File: src/rtl/i2c_pkg.sv
// Shared types and constants for the oversampled I2C register target.
package i2c_pkg;

  typedef enum logic [3:0] {
    ST_IDLE,
    ST_ADDR,
    ST_ADDR_ACK,
    ST_PTR,
    ST_PTR_ACK,
    ST_WR_DATA,
    ST_WR_ACK,
    ST_RD_DATA,
    ST_RD_ACK,
    ST_WAIT_STOP
  } i2c_state_t;

  localparam logic I2C_ACK  = 1'b0;
  localparam logic I2C_NACK = 1'b1;
  localparam int   RW_BIT   = 0;

  function automatic logic majority3(input logic a, input logic b, input logic c);
    return (a & b) | (a & c) | (b & c);
  endfunction

endpackage

File: src/rtl/i2c_bus_sync.sv
// SCL/SDA synchronizers, optional majority glitch filter and bus event detection.
// Define I2C_REG_SLAVE_GLITCH_FILTER_EN to insert the 3-sample majority filter.
module i2c_bus_sync
  import i2c_pkg::*;
(
  input  logic clk,
  input  logic rst_n,
  input  logic scl_i,
  input  logic sda_i,
  output logic scl_rise,
  output logic scl_fall,
  output logic start_det,
  output logic stop_det,
  output logic sda
);

  logic [1:0] scl_ff, sda_ff;
  logic       scl_line, sda_line;
  logic       scl_prev, sda_prev;

  // Sync flops reset to the idle-bus level so reset release raises no events.
  always_ff @(posedge clk) begin
    if (!rst_n) begin
      scl_ff <= 2'b11;
      sda_ff <= 2'b11;
    end else begin
      scl_ff <= {scl_ff[0], scl_i};
      sda_ff <= {sda_ff[0], sda_i};
    end
  end

`ifdef I2C_REG_SLAVE_GLITCH_FILTER_EN
  logic [1:0] scl_hist, sda_hist;
  logic       scl_filt, sda_filt;

  always_ff @(posedge clk) begin
    if (!rst_n) begin
      scl_hist <= 2'b11;
      sda_hist <= 2'b11;
      scl_filt <= 1'b1;
      sda_filt <= 1'b1;
    end else begin
      scl_hist <= {scl_hist[0], scl_ff[1]};
      sda_hist <= {sda_hist[0], sda_ff[1]};
      scl_filt <= majority3(scl_ff[1], scl_hist[0], scl_hist[1]);
      sda_filt <= majority3(sda_ff[1], sda_hist[0], sda_hist[1]);
    end
  end

  assign scl_line = scl_filt;
  assign sda_line = sda_filt;
`else
  assign scl_line = scl_ff[1];
  assign sda_line = sda_ff[1];
`endif

  always_ff @(posedge clk) begin
    if (!rst_n) begin
      scl_prev  <= 1'b1;
      sda_prev  <= 1'b1;
      scl_rise  <= 1'b0;
      scl_fall  <= 1'b0;
      start_det <= 1'b0;
      stop_det  <= 1'b0;
      sda       <= 1'b1;
    end else begin
      scl_prev  <= scl_line;
      sda_prev  <= sda_line;
      scl_rise  <= scl_line & ~scl_prev;
      scl_fall  <= ~scl_line & scl_prev;
      start_det <= scl_line & scl_prev & sda_prev & ~sda_line;
      stop_det  <= scl_line & scl_prev & ~sda_prev & sda_line;
      sda       <= sda_line;
    end
  end

endmodule

File: src/rtl/i2c_reg_slave.sv
// Single-clock I2C register target with pointer auto-increment and burst access.
// Optional macro I2C_REG_SLAVE_GLITCH_FILTER_EN enables input glitch filtering.
module i2c_reg_slave
  import i2c_pkg::*;
#(
  parameter logic [6:0] ADDR  = 7'h55,
  parameter int         NREGS = 16,
  parameter int         PTR_W = $clog2(NREGS)
) (
  input  logic             clk,
  input  logic             rst_n,
  input  logic             scl_i,
  input  logic             sda_i,
  output logic             sda_oe,
  output logic             wr_valid,
  output logic [PTR_W-1:0] wr_addr,
  output logic [7:0]       wr_data,
  output logic [PTR_W-1:0] rd_addr,
  input  logic [7:0]       rd_data,
  output logic             busy
);

  logic scl_rise, scl_fall, start_det, stop_det, sda;

  i2c_bus_sync u_sync (
    .clk       (clk),
    .rst_n     (rst_n),
    .scl_i     (scl_i),
    .sda_i     (sda_i),
    .scl_rise  (scl_rise),
    .scl_fall  (scl_fall),
    .start_det (start_det),
    .stop_det  (stop_det),
    .sda       (sda)
  );

  i2c_state_t       state, state_n;
  logic [3:0]       bit_cnt, bit_cnt_n;
  logic [7:0]       shreg, shreg_n, shift_in;
  logic [PTR_W-1:0] ptr, ptr_n, ptr_inc, wr_addr_n;
  logic [7:0]       wr_data_n;
  logic             rw, rw_n, sda_oe_n, busy_n, wr_valid_n;

  assign rd_addr  = ptr;
  assign shift_in = {shreg[6:0], sda};
  assign ptr_inc  = (ptr == PTR_W'(NREGS - 1)) ? '0 : ptr + PTR_W'(1);

  always_ff @(posedge clk) begin
    if (!rst_n) begin
      state    <= ST_IDLE;
      bit_cnt  <= '0;
      shreg    <= '0;
      ptr      <= '0;
      rw       <= 1'b0;
      sda_oe   <= 1'b0;
      busy     <= 1'b0;
      wr_valid <= 1'b0;
      wr_addr  <= '0;
      wr_data  <= '0;
    end else begin
      state    <= state_n;
      bit_cnt  <= bit_cnt_n;
      shreg    <= shreg_n;
      ptr      <= ptr_n;
      rw       <= rw_n;
      sda_oe   <= sda_oe_n;
      busy     <= busy_n;
      wr_valid <= wr_valid_n;
      wr_addr  <= wr_addr_n;
      wr_data  <= wr_data_n;
    end
  end

  // In the ACK states bit_cnt marks whether the ACK is already being driven.
  always_comb begin
    state_n    = state;
    bit_cnt_n  = bit_cnt;
    shreg_n    = shreg;
    ptr_n      = ptr;
    rw_n       = rw;
    sda_oe_n   = sda_oe;
    busy_n     = busy;
    wr_valid_n = 1'b0;
    wr_addr_n  = wr_addr;
    wr_data_n  = wr_data;

    if (stop_det) begin
      state_n   = ST_IDLE;
      bit_cnt_n = '0;
      sda_oe_n  = 1'b0;
      busy_n    = 1'b0;
    end else if (start_det) begin
      state_n   = ST_ADDR;
      bit_cnt_n = '0;
      sda_oe_n  = 1'b0;
    end else begin
      case (state)
        ST_ADDR, ST_PTR, ST_WR_DATA: begin
          if (scl_rise) begin
            shreg_n   = shift_in;
            bit_cnt_n = bit_cnt + 4'd1;
            if (bit_cnt == 4'd7) begin
              bit_cnt_n = '0;
              case (state)
                ST_ADDR: begin
                  if (shift_in[7:1] == ADDR) begin
                    state_n = ST_ADDR_ACK;
                    rw_n    = shift_in[RW_BIT];
                    busy_n  = 1'b1;
                  end else begin
                    state_n = ST_WAIT_STOP;
                    busy_n  = 1'b0;
                  end
                end
                ST_PTR: begin
                  if ({1'b0, shift_in} < 9'(NREGS)) begin
                    ptr_n   = shift_in[PTR_W-1:0];
                    state_n = ST_PTR_ACK;
                  end else begin
                    state_n = ST_WAIT_STOP;
                  end
                end
                default: begin
                  wr_valid_n = 1'b1;
                  wr_addr_n  = ptr;
                  wr_data_n  = shift_in;
                  ptr_n      = ptr_inc;
                  state_n    = ST_WR_ACK;
                end
              endcase
            end
          end
        end

        ST_ADDR_ACK, ST_PTR_ACK, ST_WR_ACK: begin
          if (scl_fall) begin
            if (bit_cnt == 4'd0) begin
              sda_oe_n  = ~I2C_ACK;
              bit_cnt_n = 4'd1;
            end else begin
              sda_oe_n  = 1'b0;
              bit_cnt_n = '0;
              shreg_n   = '0;
              if (state == ST_ADDR_ACK && rw) begin
                state_n   = ST_RD_DATA;
                shreg_n   = rd_data;
                ptr_n     = ptr_inc;
                sda_oe_n  = ~rd_data[7];
                bit_cnt_n = 4'd1;
              end else if (state == ST_ADDR_ACK) begin
                state_n = ST_PTR;
              end else begin
                state_n = ST_WR_DATA;
              end
            end
          end
        end

        ST_RD_DATA: begin
          if (scl_fall) begin
            if (bit_cnt == 4'd8) begin
              state_n   = ST_RD_ACK;
              sda_oe_n  = 1'b0;
              bit_cnt_n = '0;
            end else begin
              shreg_n   = {shreg[6:0], 1'b0};
              sda_oe_n  = ~shreg[6];
              bit_cnt_n = bit_cnt + 4'd1;
            end
          end
        end

        ST_RD_ACK: begin
          if (scl_rise) begin
            if (sda == I2C_NACK) state_n = ST_WAIT_STOP;
            else                 bit_cnt_n = 4'd1;
          end else if (scl_fall && bit_cnt == 4'd1) begin
            state_n   = ST_RD_DATA;
            shreg_n   = rd_data;
            ptr_n     = ptr_inc;
            sda_oe_n  = ~rd_data[7];
            bit_cnt_n = 4'd1;
          end
        end

        default: ;
      endcase
    end
  end

endmodule

File: config.mk
export PLATFORM = asap7
export DESIGN_NAME = i2c_reg_slave
export DESIGN_NICKNAME = d
export VERILOG_FILES = /design/src/rtl/i2c_pkg.sv /design/src/rtl/i2c_bus_sync.sv /design/src/rtl/i2c_reg_slave.sv
export SDC_FILE = /design/constraint.sdc
export NUM_CORES = 1
export LEC_CHECK = 0
export ABC_CLOCK_PERIOD_IN_PS = 420
export BUFFER_PORTS_ARGS = -buffer_cell BUFx2_ASAP7_75t_R
export CORE_UTILIZATION = 64
export CORNER = TC
export DETAILED_ROUTE_END_ITERATION = 10
export HOLD_SLACK_MARGIN = 8.0
export PLACE_DENSITY = 0.87
export SYNTH_ARGS = -nofsm -noshare
export SYNTH_HDL_FRONTEND = slang
export SYNTH_HIERARCHICAL = 1
export SYNTH_MINIMUM_KEEP_SIZE = 0
export SYNTH_SLANG_ARGS = --single-unit
File: constraint.sdc
# times in ps, capacitances in fF
create_clock -name clk -period 420 [get_ports clk]
set_input_delay 63 -clock clk [delete_from_list [all_inputs] [get_ports clk]]
set_output_delay 63 -clock clk [all_outputs]
set_load 10 [all_outputs]
# Yosys cells after proc, flatten, opt, wreduce, memory -nomap -nowiden
# Cells that the tools add are included.
[totals]
register_bits = 45
latchBits = 0
ramBits = 0
rom_bits = 0
in_bits = 12
output_inout_bits = 19
mem_count = 0
[op_classes]
n_addsub = 2
mul = 0
n_div = 0
n_lt_le_gt_ge = 1
n_eq_ne = 36
shift = 0
muxes = 57
n_bitwise = 20
reduce_logical = 22
[op_table]
columns = ["operator", "n"]
rows = [
  ["$mux W4", 28],
  ["$mux W7", 8],
  ["$pmux W4 S4", 2],
  ["$pmux W7 S4", 1],
  ["$eq A4 B3 Y1 const B", 5],
  ["$reduce_and A9 Y1", 2],
  ["$ne A2 B2 Y1 const B", 8],
  ["$pmux W4 S2", 2],
  ["$not A1 Y1", 13],
  ["$eq A4 B4 Y1 const B", 3],
  ["$mux W1", 12],
  ["$ne A3 B2 Y1 const B", 4],
  ["$pmux W4 S3", 1],
  ["$reduce_and A12 Y1", 1],
  ["$reduce_and A6 Y1", 2],
  ["$reduce_and A10 Y1", 1],
  ["$reduce_and A5 Y1", 2],
  ["$ne A3 B1 Y1 const B", 3],
  ["$ne A3 B3 Y1 const B", 3],
  ["$reduce_or A3 Y1", 3],
  ["$add A4 B1 Y4 const B", 2],
  ["$eq A4 B1 Y1 const B", 2],
  ["$eq A4 B2 Y1 const B", 2],
  ["$lt A8 B5 Y1 const B", 1],
  ["other kinds (15)", 27],
]

# Logic depth before layout (Yosys ltp)
# Gate-level depths: netlist of run 1.
[depth]
depth_word = 7
ltp_mapped = 9
mapped_depth_nobuf = 7

# Cells and area by module
# The synthesis of run 1 kept the hierarchy.
[by_module_without_submodules]
columns = ["mod", "instances", "cells_each", "area_each_um2", "seq_area_each_um2"]
rows = [
  ["i2c_reg_slave", 1, 295, 34.292, 10.206],
  ["i2c_bus_sync", 1, 31, 4.855, 2.916],
]

# Worst setup path after synthesis of run 1
# No wires, ideal clock.
[synth_timing]
path_type = "reg-to-reg"
start = "register bit_cnt[0]"
end = "register wr_addr[0]"
setup_ps = 20.5
arrival_ps = 277.9
required_time_ps = 399.5
path_slack_ps = 121.6
stages_incl_launch_ff = 8
path_buffers = 2
synth_period_minus_slack_ps = 298.4
path_cell_list = "DFFHQNx1 > OR3x1 > OR3x1 > OR5x1 > BUFx3 > BUFx4f > NAND2x1 > OA211x2"
[synth_between]
elab_chain_cells = 2
[synth_rtl]
columns = ["element", "line_no", "text"]
rows = [
  ["start, declared", "i2c_reg_slave.sv:38", "logic [3:0] bit_cnt, bit_cnt_n;"],
  ["start signal, assigned", "i2c_reg_slave.sv:62", "bit_cnt <= bit_cnt_n;"],
  ["$eq A4 B3 Y1", "i2c_reg_slave.sv:102", "if (bit_cnt == 4'd7) begin"],
  ["$reduce_and A6 Y1 (no source line)", "-", ""],
  ["end signal, assigned", "i2c_reg_slave.sv:69", "wr_addr <= wr_addr_n;"],
  ["end, declared", "i2c_reg_slave.sv:16", "output logic [PTR_W-1:0] wr_addr,"],
]
# No other way between the ends.
# A chain may end at the register's enable or synchronous reset.

# Worst setup path in the final report of run 1
[layout_timing]
start = "register state[2]"
end = "register shreg[4]"
[layout_between]
elab_chain_cells = 6
[layout_rtl]
columns = ["element", "line_no", "text"]
rows = [
  ["start, declared", "i2c_reg_slave.sv:37", "i2c_state_t state, state_n;"],
  ["start signal, assigned", "i2c_reg_slave.sv:61", "state <= state_n;"],
  ["$eq A4 B2 Y1", "i2c_reg_slave.sv:97, i2c_reg_slave.sv:144", ""],
  ["$logic_and A1 B1 Y1", "i2c_reg_slave.sv:144", "if (state == ST_ADDR_ACK && rw) begin"],
  ["$mux W7", "i2c_reg_slave.sv:144", ""],
  ["$mux W7", "i2c_reg_slave.sv:137", "if (bit_cnt == 4'd0) begin"],
  ["$mux W7", "i2c_reg_slave.sv:136", "if (scl_fall) begin"],
  ["$pmux W7 S4", "i2c_reg_slave.sv:97", "case (state)"],
  ["end signal, assigned", "i2c_reg_slave.sv:63", "shreg <= shreg_n;"],
  ["end, declared", "i2c_reg_slave.sv:39", "logic [7:0] shreg, shreg_n, shift_in;"],
]
# Several ways; a longest one is shown, not always the timed one. The select of a mux whose other input is x is not followed.

==> results of run 1 <==
-- stage by stage --
stage                     hold slack, ps  setup slack, ps  util [%]
final                              14.10            60.21     71.68
after global routing               9.420            55.22     71.68
after CTS                          12.18            65.71     71.68
after detailed placement           47.04            70.08     70.73
after global placement             47.09            75.97     70.73
after floorplan                    45.68            121.6         -
-- final cells by class --
type                       instances  area [sq um]  area share, %
tap                               56         1.633          3.875
multi-input combinational        209         21.86          51.87
sequential                        45         13.12          31.14
clock inverter                     2        0.1895         0.4498
inverter                          53         2.347          5.571
clock buffer                       5        0.3645         0.8651
timing repair buffer              35         2.624          6.228
-- kinds of logic (layout without fill, tap and decap cells) --
| kind of cell | count (synthesis) | count (layout) |
|---|---|---|
| adders and majority gates | 1 | 1 |
| xor gates and xnor gates | 1 | 1 |
| AOI/OAI and AO/OA | 72 | 72 |
| buffers and inverters | 72 | 95 |
| and+or+nand+nor | 135 | 135 |
| DFF | 45 | 45 |
-- flip-flops by register name (all words and copies together) (netlist names), 2 cells and up --
register and cells:
u_sync/scl_ff 2, state 4, wr_addr 4, rd_addr 4, bit_cnt 4, u_sync/sda_ff 2
shreg 7, wr_data 8
-- final timing paths --
check	slack, ps	to	start
worst max-delay path	60	shreg[4]	state[2]
worst min-delay path	14	u_sync/scl_ff[0]	scl_i
worst max register to register	60	shreg[4]	state[2]
worst min register to register	44	u_sync/scl_ff[1]	u_sync/scl_ff[0]
-- critical path, stage by stage (launching register included) --
cell and delay, ps:
DFFHQNx1_ASAP7_75t_R 113, INVx1_ASAP7_75t_R 48, MAJx2_ASAP7_75t_R 42, AO32x1_ASAP7_75t_R 34
OR3x2_ASAP7_75t_R 56, NAND2x1_ASAP7_75t_R 20, AND3x2_ASAP7_75t_R 29
-- where the power goes --
part / internal, mW / switching, mW
logic: 0.0407 / 0.0534
registers: 0.141 / 0.0106
clock network: 0.0150 / 0.0432
-- cell usage after synthesis, types with 3 or more instances --
| library cell | n |
|---|---|
| OR4x1_ASAP7_75t_R | 6 |
| AND3x1_ASAP7_75t_R | 18 |
| NAND2x1_ASAP7_75t_R | 44 |
| OA21x2_ASAP7_75t_R | 6 |
| AND5x1_ASAP7_75t_R | 3 |
| AND4x1_ASAP7_75t_R | 11 |
| AO32x1_ASAP7_75t_R | 5 |
| BUFx3_ASAP7_75t_R | 7 |
| AO221x1_ASAP7_75t_R | 9 |
| AO22x1_ASAP7_75t_R | 4 |
| AND2x2_ASAP7_75t_R | 9 |
| INVx1_ASAP7_75t_R | 51 |
| OR2x2_ASAP7_75t_R | 7 |
| AOI21x1_ASAP7_75t_R | 6 |
| OR3x1_ASAP7_75t_R | 16 |
| NOR2x1_ASAP7_75t_R | 8 |
| BUFx6f_ASAP7_75t_R | 4 |
| DFFHQNx1_ASAP7_75t_R | 45 |
| AND3x2_ASAP7_75t_R | 3 |
| BUFx2_ASAP7_75t_R | 7 |
| OA211x2_ASAP7_75t_R | 19 |
| AO21x1_ASAP7_75t_R | 16 |
-- metal layers --
layer / up-vias / part of all wire, %
M1: 1174 / -
M2: 1547 / 35
M3: 225 / 50
M4: 32 / 12
M5: 0 / 3.1
M6: 0 / 0
M7: - / 0
-- cell usage in the layout (no fill, tap or decap), types with 2 or more instances in the layout --
cell / netlist / layout
AOI21x1_ASAP7_75t_R: 6 / 6
OR5x1_ASAP7_75t_R: 2 / 2
AOI211x1_ASAP7_75t_R: 2 / 2
INVx2_ASAP7_75t_R: 2 / 2
AND4x1_ASAP7_75t_R: 11 / 11
AND3x2_ASAP7_75t_R: 3 / 3
DFFHQNx1_ASAP7_75t_R: 45 / 45
NAND2x1_ASAP7_75t_R: 44 / 44
BUFx2_ASAP7_75t_R: 7 / 35
AND5x1_ASAP7_75t_R: 3 / 3
AO221x1_ASAP7_75t_R: 9 / 9
OR4x1_ASAP7_75t_R: 6 / 6
BUFx3_ASAP7_75t_R: 7 / 5
AO32x1_ASAP7_75t_R: 5 / 5
OA21x2_ASAP7_75t_R: 6 / 6
INVx1_ASAP7_75t_R: 51 / 51
AO21x1_ASAP7_75t_R: 16 / 16
AND5x2_ASAP7_75t_R: 2 / 2
AO22x1_ASAP7_75t_R: 4 / 4
NOR2x1_ASAP7_75t_R: 8 / 8
OAI21x1_ASAP7_75t_R: 2 / 2
OR2x2_ASAP7_75t_R: 7 / 7
OR3x1_ASAP7_75t_R: 16 / 16
AND2x2_ASAP7_75t_R: 9 / 9
AND3x1_ASAP7_75t_R: 18 / 18
OA211x2_ASAP7_75t_R: 19 / 19
==> metrics, run 1 <==
most instantiated flip-flop cell in the synthesis netlist DFFHQNx1_ASAP7_75t_R; maximum clock path buffer count 2; reported max-cap violation count 0; Area growth, synth to finish 7.636%; largest driver fanout on the critical path 16; final routed DRC violation total 0; drt total wl between 700 and 800 um; most crowded layer after global routing M2; critical path startpoint category register; final std cell area, no fill 42.14 sq um; Fill cells between 300 and 400; Sinks on Clock Net 45; post-route minimum period roughly 360 ps; share of synthesized cell area in and, or, nand and nor gates 33.33%; Worst EP required around 470 ps; areal power density over the cells 7209 nW/um^2; number of optimization iterations in the first detailed-route pass 4; clock tree from TritonCTS built; number of vias after detailed routing between 2000 and 3000; worst reg2reg path depth 6; worst hold path stage count 3; worst min-delay path class in2reg; critical path endpoint category register; cell type contributing the most total cell area after synthesis DFFHQNx1_ASAP7_75t_R; global-route usage over all layers around a tenth; number of I/O pins 31; fraction of final layout cells sized beyond drive strength 1 27.51%; fmax approximately 2800 MHz; buffer type at the clock tree root BUFx2_ASAP7_75t_R; warning count from the yosys run 33; result of the run complete, no violations; vertical die dimension a little under 10 um; adder-cell share of the synthesized area 0.3352%; Compound-Gate Fraction of Synth Area 21.71%; Final #Nets 361; weighted congestion at the end of routability-driven global placement between 0.5 and 0.6; DRT antenna net count 0; overall die width 9.820 um; violation count after the first detailed-route iteration a little over 100; instance area after placement roughly 42 sq um; fraction of registers with async set/reset 0%; RSZ-0062 raised after global routing no; setup-violating endpoint count in the final report 0; Cell Count, Final, Fillers Out between 400 and 500; leakage power summed over all cells between 40 and 50 nW; sequential fraction of the synthesis area 33.52%; synthesis-stage register bit count 45; average wire length per cell after detail routing around 1.8 um; sum of net half-perimeters after detailed placement 553.1 um; Netlist cell types 39; fin crit share a little under nine tenths; post-CTS setup buffer count 0; Placed Cells incl. Taps 398; final setup skew around 6.3 ps; Core Box Area around 59 sq um; M3 capacity usage during global routing approximately a fifth; Resize count post-CTS 0; Final Total Pwr about 0.30 mW; Mapped Cells around 330; worst setup path class reg2reg; post-synthesis area per instance roughly 0.12 sq um; Worst Max-Slew Pin Slew about 130 ps; M4 layer usage reported by global route approximately 3.3%; insertion delay to the later sink of the worst-skew pair about 57 ps; global-route wire length before repair roughly 1200 um; synthesized netlist net count ~340; data arrival time of the critical path 405 ps; port buffer count 30; number of antenna repair diodes 0; setup TNS 0 ps; main combinational cell family by area after synthesis simple AND/OR/NAND/NOR gates; die area roughly 96 sq um; M3 wire length between 300 and 400 um; clock transition at the registers of the reported paths approximately 44 ps; sum of overflow across all layers after global routing 0; M2 wire length 262 um; top-area cell type share of the netlist area 33.52%; remaining max-slew budget at the tightest pin roughly 60%; area of the mapped netlist ~40 sq um; cell types with the largest area share after synthesis DFFHQNx1_ASAP7_75t_R 34%, NAND2x1_ASAP7_75t_R 9.8%, INVx1_ASAP7_75t_R 5.7%; count of hold buffers inserted by post-cts repair 0; xor/xnor share of the synthesized area less than 1%; vias in the first global route approximately 2800; maximum number of pins on one net before global-route repair 26; TritonCTS Buffers 5; Max Transition Viols Final 0; effective utilization at floorplan 66.59%; Final Hold Vio Count 0; routed wire length on M4 around 92 um; drt via density roughly 7.4; maximum resistive drop on vdd 2.633 mV; CTS HTree Levels 2; routing usage on M2 21.41%; number of rows in the core area 28
(Power assumes the default switching activity.)
==> run 2: changes to the inputs <==
--- a/config.mk
+++ b/config.mk
@@ -7,13 +7,11 @@
 export LEC_CHECK = 0
 export ABC_CLOCK_PERIOD_IN_PS = 420
 export BUFFER_PORTS_ARGS = -buffer_cell BUFx2_ASAP7_75t_R
-export CORE_UTILIZATION = 64
+export CORE_UTILIZATION = 25
 export CORNER = TC
 export DETAILED_ROUTE_END_ITERATION = 10
 export HOLD_SLACK_MARGIN = 8.0
-export PLACE_DENSITY = 0.87
+export MAX_ROUTING_LAYER = M5
 export SYNTH_ARGS = -nofsm -noshare
 export SYNTH_HDL_FRONTEND = slang
-export SYNTH_HIERARCHICAL = 1
-export SYNTH_MINIMUM_KEEP_SIZE = 0
 export SYNTH_SLANG_ARGS = --single-unit
==> metrics, run 2 <==
CTS HTree Levels 2 (unchanged); Resize count post-CTS 0 (unchanged); critical path buffer and inverter count 0 (-1); instance area after placement 40.21 sq um (-3.3%); biggest registers after layout wr_data (8), shreg (7); adder-cell share of the synthesized area 0.3600% (+0.025 points); global-route wire length before repair 1207 um (-2.9%); violation count after the first detailed-route iteration 101 (unchanged); post-route minimum period 369.8 ps (+9.983 ps); sum of overflow across all layers after global routing 0 (unchanged); Synth top cells by count 45 x DFFHQNx1_ASAP7_75t_R, 39 x INVx1_ASAP7_75t_R, 38 x NAND2x1_ASAP7_75t_R; M3 capacity usage during global routing 8.530% (-11 points); clock tree from TritonCTS built; Netlist cell types 32 (-18%); critical path startpoint category register; synthesis-stage register bit count 45 (unchanged); reported max-cap violation count 0 (unchanged); average wire length per cell after detail routing 1.847 um (-0.10%); RSZ-0062 raised after global routing no; fraction of registers with async set/reset 0% (unchanged); main combinational cell family by area after synthesis simple AND/OR/NAND/NOR gates; xor/xnor share of the synthesized area 0% (-0.45 points); final routed DRC violation total 0 (unchanged); drt via density 6.816 (-7.3%); critical path endpoint category register; clock transition at the registers of the reported paths 27 ps (-17 ps); worst setup path class reg2reg; result of the run complete, no violations; maximum resistive drop on vdd 1.763 mV (-33%); routing usage on M2 11.28% (-10 points); share of the core filled with cells 28.76% (-43 points); most instantiated flip-flop cell in the synthesis netlist DFFHQNx1_ASAP7_75t_R; final setup skew 3.346 ps (-2.938 ps); NetSw 0.1296 mW (+21%); maximum clock path buffer count 2 (unchanged); setup-violating endpoint count in the final report 0 (unchanged); sequence of cells on the critical path AND2x4 > AND3x1 > AOI211x1 > OR4x1 > AO221x1 > AND3x2; Placed Cells incl. Taps 405 (+1.8%); warning count from the yosys run 1 (-97%); vias in the first global route 2552 (-7.7%); dominant cell by count in the synthesized netlist DFFHQNx1_ASAP7_75t_R; post-synthesis area per instance 0.1231 sq um (+2.5%); cell type contributing the most total cell area after synthesis DFFHQNx1_ASAP7_75t_R; weighted congestion at the end of routability-driven global placement 0.6729 (+15%); sequential fraction of the synthesis area 36.00% (+2.5 points); die area 198.1 sq um (+110%); Worst Max-Slew Pin Slew 124.2 ps (-4.675 ps); combinational cell fraction of total power 35.8% (+4.8 points); Mapped Cells 296 (-9.2%); count of hold buffers inserted by post-cts repair 0 (unchanged); number of antenna repair diodes 0 (unchanged); insertion delay to the later sink of the worst-skew pair 58 ps (about the same); Crit Reg-Reg Startpoint state[0]; Clk network pwr share 22.2% (+3.0 points); port buffer count 30 (unchanged); Worst EP required 475 ps (+9 ps); Area growth, synth to finish 12.88%; data arrival time of the critical path 425 ps (+19 ps); fmax 2704 MHz (-2.7%); overall die width 14.07 um (+43%); post-CTS setup buffer count 0 (unchanged); drt total wl 763 um (+1.9%); net switching share of the total power 35.53% (+0.23 points); number of optimization iterations in the first detailed-route pass 4 (unchanged); worst min-delay path class in2reg; TritonCTS Buffers 5 (unchanged); buffer type at the clock tree root BUFx4_ASAP7_75t_R; number of vias after detailed routing 2815 (-5.5%); most crowded layer after global routing M2; critical path's largest stage delay 88 ps (-26 ps); global-route usage over all layers 6.149% (-3.5 points); sum of net half-perimeters after detailed placement 562.9 um (+1.8%); Core Box Area 143.1 sq um (+140%); cell types with the largest area share after synthesis DFFHQNx1_ASAP7_75t_R 36%, NAND2x1_ASAP7_75t_R 9.1%, OA211x2_ASAP7_75t_R 7.0%; internal power 0.2352 mW (+20%); maximum number of pins on one net before global-route repair 34 (+31%); start point of the critical path state[0]; smallest hold slack 23.46 ps (+9.360 ps); Final Hold Vio Count 0 (unchanged); critical path's top delay family simple AND/OR/NAND/NOR gates; R2R Path End shreg[5]; Final #Nets 336 (-6.9%); M4 layer usage reported by global route 1.578% (-1.8 points); Sinks on Clock Net 45 (unchanged); leakage power summed over all cells 36.85 nW (-10%); Cell Count, Final, Fillers Out 413 (+2.0%); areal power density over the cells 8869 nW/um^2 (+23%); share of synthesized cell area in and, or, nand and nor gates 31.00% (-2.3 points); worst-path cell with the longest stage delay OR4x1_ASAP7_75t_R; effective utilization at floorplan 25.48% (-41 points); number of I/O pins 31 (unchanged); Compound-Gate Fraction of Synth Area 23.16% (+1.4 points); number of rows in the core area 44 (+57%); fin crit share 88.04% (+2.4 points); vertical die dimension 14.07 um (+43%); final std cell area, no fill 41.14 sq um (-2.4%); DRT antenna net count 0 (unchanged); Most flops, register wr_data; largest driver fanout on the critical path 14 (-2); cell count along the critical path 6 (unchanged); area of the mapped netlist 36.45 sq um (-6.9%); Critical Path Sink shreg[5]; sequential share of power 42.0% (-7.9 points); fraction of final layout cells sized beyond drive strength 1 28.92% (+1.4 points); most frequent cells in the layout 45 x DFFHQNx1_ASAP7_75t_R, 39 x INVx1_ASAP7_75t_R, 38 x NAND2x1_ASAP7_75t_R; Max Transition Viols Final 0 (unchanged); setup TNS 0 ps (unchanged); worst reg2reg path depth 6 (unchanged); top-area cell type share of the netlist area 36.00% (+2.5 points); slack of the worst reg-to-reg path 50 ps (-10 ps); remaining max-slew budget at the tightest pin 61.19% (+1.5 points); synthesized netlist net count 308 (-8.9%); Largest register FFs 8 (unchanged); commonest non-fill, non-tap cell in the layout DFFHQNx1_ASAP7_75t_R
run 2: worst register-to-register path, delay by kind of cell, from the launching register on:
kind / cells / stage delay (ps)
AOI/OAI and AO/OA: 2 / 86
DFF: 1 / 87
and+or+nand+nor: 4 / 194
run 2: per-stage QoR:
| step | power, mW | setup WS (ps) |
|---|---|---|
| CTS | 0.3653 | 53.64 |
| floorplan | 0.2758 | 115.4 |
| global placement | 0.2878 | 60.21 |
| global route | 0.3760 | 39.09 |
| finish | 0.3649 | 50.23 |
| detailed placement | 0.2880 | 54.72 |
run 2: area by class of cell:
cell class	instances	area, sq um
clock inverters	1	0.1021
repair buffers	36	2.712
well taps	88	2.566
inverters	43	1.939
multi-input cells	193	19.87
flip-flops and latches	45	13.12
clock buffers	7	0.8311
fillers	665	101.9
run 2: cell families after synthesis:
family	Yosys count
simple gates	121
compound gates	71
buf+inv	58
flops	45
fa+ha+maj	1
run 2: metal layers:
metal	wire, um	part of all wire [%]
M6	0	0
M5	24	3.1
M7	0	0
M4	66	8.7
M3	347	45
M2	326	43
run 2: worst min-delay path by stage:
stage,start,endpoint,slack (ps),cells after the start
2_1_floorplan,u_sync.scl_ff[0],u_sync.scl_ff[1],46,1
3_3_place_gp,u_sync.sda_ff[0],u_sync.sda_ff[1],46,1
3_5_place_dp,u_sync.sda_ff[0],u_sync.sda_ff[1],46,1
4_1_cts,scl_i,u_sync.scl_ff[0],22,2
5_1_grt,scl_i,u_sync.scl_ff[0],21,2
6_report,scl_i,u_sync.scl_ff[0],23,2
run 2: power groups by stage:
| stage | registers, mW | logic [mW] | clock network (mW) |
|---|---|---|---|
| final | 0.153 | 0.131 | 0.0808 |
| after global routing | 0.154 | 0.136 | 0.0860 |
| after CTS | 0.153 | 0.130 | 0.0821 |
| after detailed placement | 0.159 | 0.129 | 0 |
| after global placement | 0.159 | 0.129 | 0 |
| after floorplan | 0.154 | 0.122 | 0 |
==> run 3: changes to the inputs <==
--- a/config.mk
+++ b/config.mk
@@ -7,11 +7,14 @@
 export LEC_CHECK = 0
 export ABC_CLOCK_PERIOD_IN_PS = 420
 export BUFFER_PORTS_ARGS = -buffer_cell BUFx2_ASAP7_75t_R
+export CELL_PAD_IN_SITES_DETAIL_PLACEMENT = 2
+export CELL_PAD_IN_SITES_GLOBAL_PLACEMENT = 2
 export CORE_UTILIZATION = 25
 export CORNER = TC
 export DETAILED_ROUTE_END_ITERATION = 10
 export HOLD_SLACK_MARGIN = 8.0
 export MAX_ROUTING_LAYER = M5
+export PLACE_DENSITY_LB_ADDON = 0.1
 export SYNTH_ARGS = -nofsm -noshare
 export SYNTH_HDL_FRONTEND = slang
 export SYNTH_SLANG_ARGS = --single-unit
==> metrics, run 3 (synthesis results as in run 2) <==
Area growth, synth to finish 12.68%; Sinks on Clock Net 45 (unchanged); clock tree from TritonCTS built; number of rows in the core area 44 (unchanged); worst setup path class reg2reg; post-CTS setup buffer count 0 (unchanged); vias in the first global route 2781 (+9.0%); number of optimization iterations in the first detailed-route pass 4 (unchanged); commonest non-fill, non-tap cell in the layout DFFHQNx1_ASAP7_75t_R; overall die width 14.07 um (unchanged); most frequent cells in the layout 45 x DFFHQNx1_ASAP7_75t_R, 39 x INVx1_ASAP7_75t_R, 38 x NAND2x1_ASAP7_75t_R; areal power density over the cells 8860 nW/um^2 (-0.10%); drt total wl 928 um (+22%); violation count after the first detailed-route iteration 75 (-26%); share of the core filled with cells 28.71% (-0.051 points); Core Box Area 143.1 sq um (unchanged); net switching share of the total power 36.75% (+1.2 points); drt via density 6.862 (+0.67%); sum of overflow across all layers after global routing 0 (unchanged); remaining max-slew budget at the tightest pin 60.14% (-1.0 points); number of I/O pins 31 (unchanged); final routed DRC violation total 0 (unchanged); fin crit share 86.23% (-1.8 points); global-route usage over all layers 7.767% (+1.6 points); number of vias after detailed routing 2834 (+0.67%); fmax 2761 MHz (+2.1%); Crit Reg-Reg Startpoint state[1]; biggest registers after layout wr_data (8), shreg (7); vertical die dimension 14.07 um (unchanged); FF/Latch Area 13.12 sq um (unchanged); start point of the worst min-delay path scl_i; global-route wire length before repair 1461 um (+21%); Most flops, register wr_data; weighted congestion at the end of routability-driven global placement 0.6230 (-7.4%); pre-CTS worst setup slack 60.13 ps (+5.411 ps); buffer type at the clock tree root BUFx4_ASAP7_75t_R; maximum clock path buffer count 2 (unchanged); smallest setup slack after layout 57.84 ps (+7.616 ps); Final #Nets 336 (unchanged); final setup skew 3.708 ps (+0.3623 ps); count of hold buffers inserted by post-cts repair 0 (unchanged); number of antenna repair diodes 0 (unchanged); Fill cells 807 (+21%); combinational cell fraction of total power 36.7% (+0.9 points); fraction of final layout cells sized beyond drive strength 1 28.92% (unchanged); Resize count post-CTS 0 (unchanged); leakage power summed over all cells 36.69 nW (-0.43%); reported max-cap violation count 0 (unchanged); Max Transition Viols Final 0 (unchanged); Clk network pwr share 21.3% (-0.9 points); M2 wire length 432 um (+33%); slack of the worst reg-to-reg path 58 ps (+8 ps); critical path startpoint category register; multi-input gate area in the final layout 19.87 sq um (unchanged); data arrival time of the critical path 418 ps (-7 ps); setup-violating endpoint count in the final report 0 (unchanged); sum of net half-perimeters after detailed placement 693.4 um (+23%); result of the run complete, no violations; worst min-delay path class in2reg; effective utilization at floorplan 25.48% (unchanged); Final Hold Vio Count 0 (unchanged); R2R Path End shreg[6]; die area 198.1 sq um (unchanged); Worst Hold Path EP u_sync.scl_ff[0]; routed wire length on M4 41 um (-38%); port buffer count 30 (unchanged); RSZ-0062 raised after global routing no; Worst EP required 476 ps (about the same); smallest hold slack 22.71 ps (-0.7560 ps); Largest register FFs 8 (unchanged); NetSw 0.1337 mW (+3.2%); sequential share of power 42.0% (about the same); maximum resistive drop on vdd 1.482 mV (-16%); TritonCTS Buffers 5 (unchanged); worst reg2reg path depth 6 (unchanged); maximum number of pins on one net before global-route repair 34 (unchanged); M3 wire length 428 um (+23%); Worst Max-Slew Pin Slew 127.5 ps (+3.349 ps); post-route minimum period 362.2 ps (-7.616 ps); largest driver fanout on the critical path 14 (unchanged); setup TNS 0 ps (unchanged); worst hold path stage count 2 (unchanged); internal power 0.2301 mW (-2.2%); clock transition at the registers of the reported paths 27 ps (about the same); DRT antenna net count 0 (unchanged); average wire length per cell after detail routing 2.247 um (+22%); CTS HTree Levels 2 (unchanged); critical path endpoint category register; insertion delay to the later sink of the worst-skew pair 59 ps (about the same)
## run 3: cell count changes in the layout (fill, tap and decap cells not counted)
cell                change
BUFx10_ASAP7_75t_R      -1
BUFx4f_ASAP7_75t_R      +1
INVx5_ASAP7_75t_R       -1
INVx6_ASAP7_75t_R       +1
## run 3: power groups by stage
| stage | Sequential, mW | Combinational [mW] | Clock [mW] |
|---|---|---|---|
| after floorplan | 0.154 | 0.122 | 0 |
| after global placement | 0.159 | 0.134 | 0 |
| after detailed placement | 0.159 | 0.134 | 0 |
| after CTS | 0.153 | 0.135 | 0.0800 |
| after global routing | 0.154 | 0.141 | 0.0840 |
| final | 0.153 | 0.133 | 0.0776 |
## run 3: how the worst max path moves through the flow
stage                 end  cells past startpoint  startpoint
3_5_place_dp     shreg[5]                      6    state[1]
4_1_cts          shreg[6]                      6    state[1]
6_report         shreg[6]                      6    state[1]
5_1_grt          shreg[4]                      6    state[1]
2_1_floorplan  rd_addr[0]                      6  bit_cnt[1]
3_3_place_gp     shreg[4]                      6    state[1]
## run 3: through the flow
step	cells	area [sq um]	power (mW)
2_1_floorplan	296	36.45	0.2758
3_3_place_gp	405	40.21	0.2925
3_5_place_dp	405	40.21	0.2928
4_1_cts	413	41.07	0.3677
5_1_grt	413	41.07	0.3788
6_report	413	41.07	0.3639
## run 3: critical path, cell delays in order (launching register included)
cell	delay, ps
DFFHQNx1_ASAP7_75t_R	83
INVx2_ASAP7_75t_R	40
MAJx2_ASAP7_75t_R	40
AOI211x1_ASAP7_75t_R	37
OR4x1_ASAP7_75t_R	89
AO221x1_ASAP7_75t_R	47
AND3x2_ASAP7_75t_R	19
## run 3: area by class of cell
type	count	area share (%)
timing repair buffer	36	6.603
multi-input combinational	193	48.38
clock inverter	1	0.2840
clock buffer	7	1.810
sequential	45	31.95
inverter	43	4.721
tap	88	6.248
## run 3: metal layers
metal / global-route usage (%) / vias to the layer above / share of wire, %
M4: 1.659 / 34 / 4.4
M7: - / - / 0
M1: - / 1106 / -
M3: 11.10 / 106 / 46
M2: 14.55 / 1588 / 47
M5: 1.816 / 0 / 2.7
M6: - / 0 / 0
